==> src/rtl/wb_arbiter.sv <==
// Regfile write-port arbiter: merges the ALU result stream with a queued
// memory result stream, ALU first, with a starvation-forced drain.
module wb_arbiter #(
  parameter int XLEN         = 32,
  parameter int AW           = 5,
  parameter int LQ_DEPTH     = 4,
  parameter int STARVE_LIMIT = 3
) (
  input  logic                      clk,
  input  logic                      rst_n,
  input  logic                      alu_valid,
  input  logic [AW-1:0]             alu_rd,
  input  logic [XLEN-1:0]           alu_data,
  output logic                      alu_stall,
  input  logic                      mem_valid,
  output logic                      mem_ready,
  input  logic [AW-1:0]             mem_rd,
  input  logic [XLEN-1:0]           mem_data,
  output logic                      we,
  output logic [AW-1:0]             a3,
  output logic [XLEN-1:0]           wd3,
  output logic [$clog2(LQ_DEPTH):0] lq_count
);

  localparam int PW = $clog2(LQ_DEPTH);
  localparam int SW = $clog2(STARVE_LIMIT + 1);
  localparam logic [PW:0]   FULL = LQ_DEPTH[PW:0];
  localparam logic [SW-1:0] LIM  = STARVE_LIMIT[SW-1:0];

  logic [AW-1:0]   r_rd   [LQ_DEPTH];
  logic [XLEN-1:0] r_data [LQ_DEPTH];
  logic [PW-1:0]   r_wptr;
  logic [PW-1:0]   r_rptr;
  logic [PW:0]     r_count;
  logic [SW-1:0]   r_starve;

  logic            w_empty;
  logic            w_full;
  logic            w_force;
  logic            w_pop;
  logic            w_alu;
  logic            w_byp;
  logic            w_push;
  logic            w_sel;
  logic            w_wr;
  logic [AW-1:0]   w_rd;
  logic [XLEN-1:0] w_wd;

  assign w_empty   = (r_count == '0);
  assign w_full    = (r_count == FULL);
  assign mem_ready = !w_full;
  assign lq_count  = r_count;

  // Forced drain wins over everything once the queue has waited long enough.
  assign w_force   = (r_starve == LIM) && !w_empty;
  assign w_pop     = !w_empty && (w_force || !alu_valid);
  assign w_alu     = alu_valid && !w_force;
  assign w_byp     = !alu_valid && w_empty && mem_valid;
  assign w_push    = mem_valid && !w_full && !w_byp;
  assign alu_stall = w_force;

  always_comb begin
    w_sel = 1'b0;
    w_rd  = '0;
    w_wd  = '0;
    unique case (1'b1)
      w_pop: begin
        w_sel = 1'b1;
        w_rd  = r_rd[r_rptr];
        w_wd  = r_data[r_rptr];
      end
      w_alu: begin
        w_sel = 1'b1;
        w_rd  = alu_rd;
        w_wd  = alu_data;
      end
      w_byp: begin
        w_sel = 1'b1;
        w_rd  = mem_rd;
        w_wd  = mem_data;
      end
      default: ;
    endcase
  end

  // x0 still consumes its slot but never reaches the regfile.
  assign w_wr = w_sel && (w_rd != '0);

  always_ff @(posedge clk or negedge rst_n) begin
    if (!rst_n) begin
      we  <= 1'b0;
      a3  <= '0;
      wd3 <= '0;
    end else begin
      we  <= w_wr;
      a3  <= w_wr ? w_rd : '0;
      wd3 <= w_wr ? w_wd : '0;
    end
  end

  always_ff @(posedge clk) begin
    if (w_push) begin
      r_rd[r_wptr]   <= mem_rd;
      r_data[r_wptr] <= mem_data;
    end
  end

  always_ff @(posedge clk or negedge rst_n) begin
    if (!rst_n) begin
      r_wptr  <= '0;
      r_rptr  <= '0;
      r_count <= '0;
    end else begin
      if (w_push) r_wptr <= r_wptr + 1'b1;
      if (w_pop)  r_rptr <= r_rptr + 1'b1;
      unique case ({w_push, w_pop})
        2'b10:   r_count <= r_count + 1'b1;
        2'b01:   r_count <= r_count - 1'b1;
        default: r_count <= r_count;
      endcase
    end
  end

  always_ff @(posedge clk or negedge rst_n) begin
    if (!rst_n) begin
      r_starve <= '0;
    end else if (w_pop || w_empty) begin
      r_starve <= '0;
    end else if (w_alu && (r_starve != LIM)) begin
      r_starve <= r_starve + 1'b1;
    end
  end

endmodule

==> config.mk <==
export PLATFORM = ihp-sg13g2
export DESIGN_NAME = wb_arbiter
export DESIGN_NICKNAME = d
export VERILOG_FILES = /design/src/rtl/wb_arbiter.sv
export SDC_FILE = /design/constraint.sdc
export NUM_CORES = 1
export LEC_CHECK = 0
export ABC_AREA = 1
export BUFFER_PORTS_ARGS = -buffer_cell sg13g2_buf_2
export CAP_MARGIN = 30
export CORE_ASPECT_RATIO = 0.8
export CORE_MARGIN = 20
export CORE_UTILIZATION = 50
export DETAILED_ROUTE_END_ITERATION = 8
export PLACE_DENSITY = 0.71
export SYNTH_ARGS = -nofsm -noshare
export SYNTH_HDL_FRONTEND = slang
export SYNTH_SLANG_ARGS = --single-unit
==> constraint.sdc <==
create_clock -name clk -period 2.17 [get_ports clk]
set_clock_uncertainty 0.2 [all_clocks]
set_input_delay 0.1085 -clock clk [delete_from_list [all_inputs] [get_ports clk]]
set_output_delay 0.1085 -clock clk [all_outputs]
set_load 0.05 [all_outputs]
==> impl_metrics.csv, run 1 <==
group,metric,value,unit
drt,metal3_length,15.30,mm
drt,ant_nets,0,
floorplanning,core_region_area,33630,um2
synth,seq_area_frac_synth,55.52,%
timing,period_minus_slack,2000,ps
worst_setup_path,worst_ep_arrival_time,2050,ps
drt,vias,8176,
timing,min_period_over_period,92.15,%
layout,fill_cells,1670,
place,dpl_cell_area,19030,um2
worst_hold_path,hp-class,"flip-flop to flip-flop",
layout,drive_gt1_share,15.31,%
floorplanning,rows,43,
synth,synth.distinct_cells,24,
layout,num-nets-final,1573,
global_routing,grt_pass1_vias,8431,
power,p_sw,0.004394,W
clock_tree,cts_tree,"done",
power,total_power,0.01535,W
drt,firstDrtPassIters,5,
worst_setup_path,rr_worst_depth,10,
place,hpwl,26.24,mm
synth,syn_area,17210,um2
clock_tree,path_clk_slew,30,ps
worst_setup_path,reg2reg_to,"wd3[8]",
timing,tns,0,ps
global_routing,antenna_found_initial,0,
synth,synth-seq-cells,195,
layout,n_antenna_cell,0,
power,vdd_drop_max,12.46,mV
layout,stdcell_area,21990,um2
drt,viasPerCell,5.465,
worst_setup_path,cp_slowest_cell,"dlygate4sd3_1",
worst_setup_path,r2r-start,"r_rptr[0]",
synth,yosysTopAreaCell,"dfrbpq_1",
worst_setup_path,start_kind,"flip-flop",
timing,worstMarginPinSlew,352.9,ps
worst_setup_path,crit_top_cell,"buf_1",
run_status,status,"finished with violations",
place,portBuffers,120,
drt,drt_iter0_drc,384,
global_routing,track_usage,9.247,%
floorplanning,start_util,51.17,%
drt,post_drt_wl_per_cell,23.74,um
clock_tree,clock_latency,370,ps
worst_setup_path,r2r_slack,170,ps
floorplanning,die_y,205.9,um
worst_hold_path,whs_endpoint,"r_starve[0]",
run_status,violations,"max-fanout violations",
drt,route.detailed.drc,0,
global_routing,overflow,0,
drt,dr.max_layer_used,"Metal5",
clock_tree,root_buffer,"buf_8",
layout,utilization,65.39,%
synth,synthCells,1048,
floorplanning,dieWidth,247.4,um
worst_setup_path,critPathMaxStageDelay,370,ps
worst_hold_path,hold_start,"r_starve[0]",
timing,drv_fanout,1,
power,switching_share,28.62,%
power,p_int,0.01096,W
floorplanning,dieArea,50950,um2
worst_setup_path,crit_type,"flip-flop to flip-flop",
worst_setup_path,crit_fanout,8,
clock_tree,cts.path.max_buffers,3,
clock_tree,htree_levels,5,
synth,yosys_warnings,1,
worst_hold_path,holdPathStages,1,
timing,fmax,500.1,MHz
power,p_clk_share,21.4,%
worst_setup_path,required,2220,ps
power,seq_power_share,49.9,%
global_routing,grt_pass1_wl,55.59,mm
flow_run,maxCapViolCount,0,
place,routabilityCongestion,0.5127,
power,powerDensity,698.3,nW/um2
clock_tree,cts_inserted_buffers,49,
power,p_leak,884.6,nW
layout,syn_to_final_growth,27.78,%
timing,max-slew-margin-rel,85.92,%
global_routing,grt_max_degree,17,
clock_tree,cts_sinks,195,
floorplanning,tap-cell-count,0,
timing,slew_violations,0,
synth,synth_area_per_cell,16.42,um2
drt,wl_metal4,1.115,mm
worst_setup_path,crit_path_end_kind,"flip-flop",
drt,wl_metal2,19.10,mm
drt,totalWireLength,35.52,mm
timing,hold_viol_final,0,
floorplanning,io_pins,121,
timing,rsz0062_at_grt,"false",
worst_setup_path,path_cells,"buf_2 -> buf_1 -> buf_1 -> buf_1 -> a21oi_1 -> o21ai_1 -> nand3_1 -> nand3_1 -> dlygate4sd3_1 -> nor2b_2",
synth,synth_top_area_share,55.52,%
timing,finalSetupViolCount,0,
power,combPwrFrac,28.7,%
synth,synthTopCellsByArea,"dfrbpq_1 (56%), nand2_1 (12%), o21ai_1 (9.4%)",
Yosys cell counts:
cell type / count
nor2_1: 14
nor2b_1: 4
nand3_1: 49
nor2_2: 5
nor2b_2: 30
buf_16: 3
a22oi_1: 33
nand3b_1: 3
buf_2: 12
nand2b_1: 9
a21oi_1: 71
dfrbpq_1: 195
nor3_1: 1
inv_2: 3
nand2_2: 3
o21ai_1: 179
tiehi: 1
inv_1: 85
buf_1: 23
buf_8: 31
nand2_1: 283
xnor2_1: 4
buf_4: 6
xor2_1: 1
registers in the layout, indices dropped and copies added, names as in the netlist:
signal and flops:
r_rptr 2, a3 5, lq_count 3, we 1
r_rd 20, r_data 128, wd3 32, r_wptr 2
r_starve 2
layout by cell type (no fill, tap or decap):
cell / n
nor3_1: 1
inv_1: 88
buf_4: 4
a22oi_1: 33
buf_2: 133
dfrbpq_1: 195
nand2_2: 3
buf_1: 100
nand2_1: 283
xor2_1: 1
nor2b_1: 4
a21oi_2: 1
xnor2_1: 4
nand3b_1: 3
nor2_2: 5
inv_2: 3
nor2_1: 14
nand3_1: 49
buf_8: 34
dlygate4sd3_1: 86
buf_16: 16
tiehi: 148
o21ai_1: 179
a21oi_1: 70
nor2b_2: 30
nand2b_1: 9
power by group through the flow:
stage / registers [W] / logic, W / clock network [W]
6_report: 0.00767 / 0.00440 / 0.00329
5_1_grt: 0.00778 / 0.00489 / 0.00345
3_3_place_gp: 0.00767 / 0.00408 / 0
2_1_floorplan: 0.00811 / 0.00282 / 0
3_5_place_dp: 0.00770 / 0.00419 / 0
4_1_cts: 0.00767 / 0.00437 / 0.00331
worst max path at each step:
stage | startpoint | endpoint | slack (ps) | depth (start not counted)
2_1_floorplan | lq_count[0] | wd3[10] | 580 | 9
3_3_place_gp | lq_count[1] | wd3[17] | 410 | 7
3_5_place_dp | lq_count[0] | r_data[2][8] | 350 | 10
4_1_cts | lq_count[0] | wd3[8] | 50 | 8
5_1_grt | lq_count[1] | wd3[11] | 7 | 12
6_report | r_rptr[0] | wd3[8] | 170 | 10
critical path, delay by kind of cell, from the launching register on:
| family | cells | cell delay (ps) |
|---|---|---|
| buffers and inverters | 5 | 1030 |
| AND/OR/NAND/NOR | 3 | 270 |
| flip-flops | 1 | 250 |
| AO/OA/AOI/OAI | 2 | 140 |
logic make-up (layout without fill, tap and decap cells):
logic type                after synthesis  count (layout)  share of synthesized area [%]
other                                   1             148                        0.04218
xor gates and xnor gates                5               5                         0.4218
and+or+nand+nor                       401             401                          18.79
AOI/OAI and AO/OA                     283             283                          15.26
DFF                                   195             195                          55.52
buffers and inverters                 163             464                          9.965
per-layer routing:
metal   up-vias  track usage [%]
Metal1     4334                -
Metal2     3665            23.12
Metal3      175            14.55
Metal4        2           0.3469
Metal5        -                0
what timing repair did:
action / CTS / global route
setup buffers: 0 / 1
gates resized for setup: 0 / 5
endpoints found under the hold margin: 199 / 0
hold buffers: 86 / 0
endpoints found under the setup margin: 0 / 4
layout make-up:
| cell class | instances | area [um2] | area share [%] |
|---|---|---|---|
| tie | 148 | 1074 | 4.885 |
| clock buffer | 49 | 1504 | 6.841 |
| multi-input combinational | 689 | 5939 | 27.01 |
| clock inverter | 3 | 16.33 | 0.07426 |
| sequential | 195 | 9553 | 43.44 |
| inverter | 88 | 484.4 | 2.203 |
| timing repair buffer | 324 | 3418 | 15.55 |
metrics by stage:
step | setup WS (ps) | instances | hold WS (ps)
finish | 170.3 | 1496 | 67.79
global route | 6.737 | 1496 | 87.03
CTS | 54.62 | 1495 | 67.97
detailed placement | 352.8 | 1357 | 61.20
global placement | 409.4 | 1357 | 55.44
floorplan | 583.7 | 1195 | 5.508
(Power assumes the default switching activity.)
==> run 2, diff against run 1 <==
--- a/config.mk
+++ b/config.mk
@@ -5,14 +5,14 @@
 export SDC_FILE = /design/constraint.sdc
 export NUM_CORES = 1
 export LEC_CHECK = 0
-export ABC_AREA = 1
 export BUFFER_PORTS_ARGS = -buffer_cell sg13g2_buf_2
 export CAP_MARGIN = 30
 export CORE_ASPECT_RATIO = 0.8
 export CORE_MARGIN = 20
 export CORE_UTILIZATION = 50
+export CTS_CLUSTER_DIAMETER = 50
 export DETAILED_ROUTE_END_ITERATION = 8
-export PLACE_DENSITY = 0.71
+export PLACE_DENSITY = 0.72
 export SYNTH_ARGS = -nofsm -noshare
 export SYNTH_HDL_FRONTEND = slang
 export SYNTH_SLANG_ARGS = --single-unit
==> run 2 against run 1 <==
  * The run still ends with max-fanout violations unresolved
  * Cell count is 32% lower
  * Combinational power is 5.2% higher
  * First-iteration DRC count is 39% lower
  * Die area is 6.1% lower
  * Cell area is 5.4% lower
  * Power is 3.4% higher
  * Non-clock buffer count is 47 lower
  * Global-route usage is 0.37 points lower
  * Largest power group unchanged
  * Highest routed layer is now Metal4
==> impl_metrics.csv, run 2 <==
group,metric,value,unit
synth,seq_area_frac_synth,59.99,%
floorplanning,start_util,51.59,%
global_routing,grt_pass1_vias,6701,
layout,stdcell_area,20810,um2
global_routing,track_usage,8.872,%
power,powerDensity,763.2,nW/um2
layout,fill_cells,1321,
clock_tree,clock_latency,370,ps
drt,vias,5982,
clock_tree,path_clk_slew,30,ps
drt,viasPerCell,5.888,
flow_run,maxCapViolCount,0,
synth,synth-seq-cells,195,
worst_hold_path,whs_endpoint,"wd3[29]",
power,p_int,0.01204,W
place,dpl_cell_area,17970,um2
timing,rsz0062_at_grt,"false",
power,switching_share,24.22,%
clock_tree,cts_inserted_buffers,49,
timing,setup_ws,39.86,ps
floorplanning,die_y,199.6,um
power,total_power,0.01588,W
floorplanning,dieWidth,239.5,um
worst_setup_path,path_buf_inv,3,
floorplanning,tap-cell-count,0,
power,p_leak,809.4,nW
floorplanning,core_region_area,30870,um2
layout,top_regs,"r_data (128), wd3 (32), r_rd (20)",
worst_setup_path,r2r_slack,40,ps
global_routing,grt_max_degree,17,
drt,wl_metal2,17.59,mm
place,place_ws,203.1,ps
power,seq_power_share,50.3,%
timing,worstMarginPinSlew,457.3,ps
power,p_clk_share,20.6,%
floorplanning,dieArea,47820,um2
drt,ant_nets,0,
worst_setup_path,crit_type,"flip-flop to flip-flop",
clock_tree,cts.path.max_buffers,3,
timing,fmax,469.5,MHz
layout,n_antenna_cell,0,
synth,yosys_warnings,1,
place,portBuffers,120,
layout,num-nets-final,1093,
layout,drive_gt1_share,18.80,%
worst_setup_path,path_cells,"buf_2 -> buf_1 -> mux4_1 -> a22oi_1 -> a22oi_1 -> dlygate4sd3_1",
drt,firstDrtPassIters,4,
worst_setup_path,r2r-start,"r_rptr[0]",
worst_setup_path,crit_fanout,8,
timing,max-slew-margin-rel,81.76,%
layout,largest_reg_flops,128,
place,hpwl,23.51,mm
drt,metal3_length,13.89,mm
global_routing,grt_pass1_wl,49.01,mm
worst_setup_path,reg2reg_to,"wd3[8]",
clock_tree,root_buffer,"buf_8",
worst_setup_path,crit_cells,6,
timing,tns,0,ps
timing,drv_fanout,1,
worst_setup_path,critPathMaxStageDelay,400,ps
worst_setup_path,cp_slowest_cell,"dlygate4sd3_1",
drt,wl_metal4,471,um
synth,yosysTopAreaCell,"dfrbpq_1",
timing,hold_viol_final,0,
synth,synth-main-ff-cell,"dfrbpq_1",
synth,synthCells,590,
global_routing,overflow,0,
run_status,status,"finished with violations",
synth,synth_top_area_share,59.99,%
synth,synth_most_common_cell,"dfrbpq_1",
layout,syn_to_final_growth,30.67,%
layout,mostFrequentLayoutCells,"dfrbpq_1 (195), mux2_1 (149), tiehi (148)",
synth,synth_area_per_cell,26.99,um2
clock_tree,cts_tree,"done",
worst_setup_path,required,2220,ps
synth,syn_area,15930,um2
clock_tree,htree_levels,5,
timing,slew_violations,0,
synth,synth_commonest_cells,"dfrbpq_1 (195), mux2_1 (149), a22oi_1 (65)",
worst_hold_path,holdPathStages,4,
power,vdd_drop_max,17.67,mV
synth,synthTopCellsByArea,"dfrbpq_1 (60%), mux2_1 (17%), mux4_1 (8.9%)",
drt,post_drt_wl_per_cell,31.44,um
place,routabilityCongestion,0.5326,
clock_tree,cts_sinks,195,
worst_hold_path,hold_start,"alu_rd[0]",
power,combPwrFrac,29.1,%
synth,synth.distinct_cells,31,
timing,finalSetupViolCount,0,
floorplanning,io_pins,121,
worst_setup_path,crit_family,"buffers and inverters",
worst_setup_path,startpoint,"r_rptr[0]",
worst_setup_path,rr_worst_depth,6,
floorplanning,rows,41,
worst_setup_path,worst_ep_arrival_time,2180,ps
drt,route.detailed.drc,0,
layout,mostFrequentLayoutCell,"dfrbpq_1",
layout,top_register,"r_data",
worst_hold_path,hp-class,"primary input to flip-flop",
run_status,violations,"max-fanout violations",
worst_setup_path,start_kind,"flip-flop",
timing,fin_hold_ws,67.00,ps
drt,totalWireLength,31.95,mm
timing,min_period_over_period,98.16,%
drt,drt_iter0_drc,234,
power,p_sw,0.003846,W
global_routing,antenna_found_initial,0,
timing,period_minus_slack,2130,ps
worst_setup_path,crit_top_cell,"a22oi_1",
worst_setup_path,crit_path_end_kind,"flip-flop",
## run 2: worst min-delay path: stages
cell and delay, ps:
buf_2 60, a221oi_1 100, buf_1 190, a22oi_1 110
## run 2: cell families after synthesis
logic type	count (synthesis)	synth area share (%)
mux	186	25.83
other cells	1	0.04558
simple gates	60	3.042
xor+xnor	8	0.7292
compound gates	80	5.511
flops	195	59.99
buf+inv	60	4.854
## run 2: area by class of cell
type	count	area (um2)	share of cell area, %
inverters	10	56.25	0.2703
clock inverters	3	16.33	0.07847
repair buffers	277	3012	14.47
clock buffers	49	1504	7.228
multi-input cells	334	5596	26.89
tie cells	148	1074	5.161
flip-flops and latches	195	9553	45.90
## run 2: power groups by stage
| stage | Sequential [W] | Combinational [W] | Clock (W) |
|---|---|---|---|
| floorplan | 0.00832 | 0.00306 | 0 |
| global placement | 0.00794 | 0.00430 | 0 |
| detailed placement | 0.00802 | 0.00440 | 0 |
| CTS | 0.00799 | 0.00460 | 0.00329 |
| global route | 0.00811 | 0.00495 | 0.00344 |
| finish | 0.00798 | 0.00463 | 0.00327 |
## run 2: how the worst max path moves through the flow
stage               slack (ps)       to
finish                      40   wd3[8]
global route               0.7   wd3[8]
CTS                         20   wd3[2]
detailed placement         200  wd3[18]
global placement           260  wd3[18]
floorplan                  500   wd3[2]
## run 2: stage by stage
stage                     utilization (%)  cells
after floorplan                         -    737
after global placement              58.21    882
after detailed placement            58.21    882
after CTS                           67.15   1010
after global routing                67.41   1016
final                               67.41   1016
## run 2: routing by layer
layer / part of all wire (%) / global-route usage [%]
Metal3: 43 / 14.12
Metal2: 55 / 22.18
Metal4: 1.5 / 0.1761
Metal5: 0 / 0
## run 2: timing repair
action                     in CTS  in global routing
resized for setup               0                  2
hold buffers                   76                  0
setup endpoints to repair       0                 12
hold endpoints to repair      200                  0
setup buffers                   0                  6
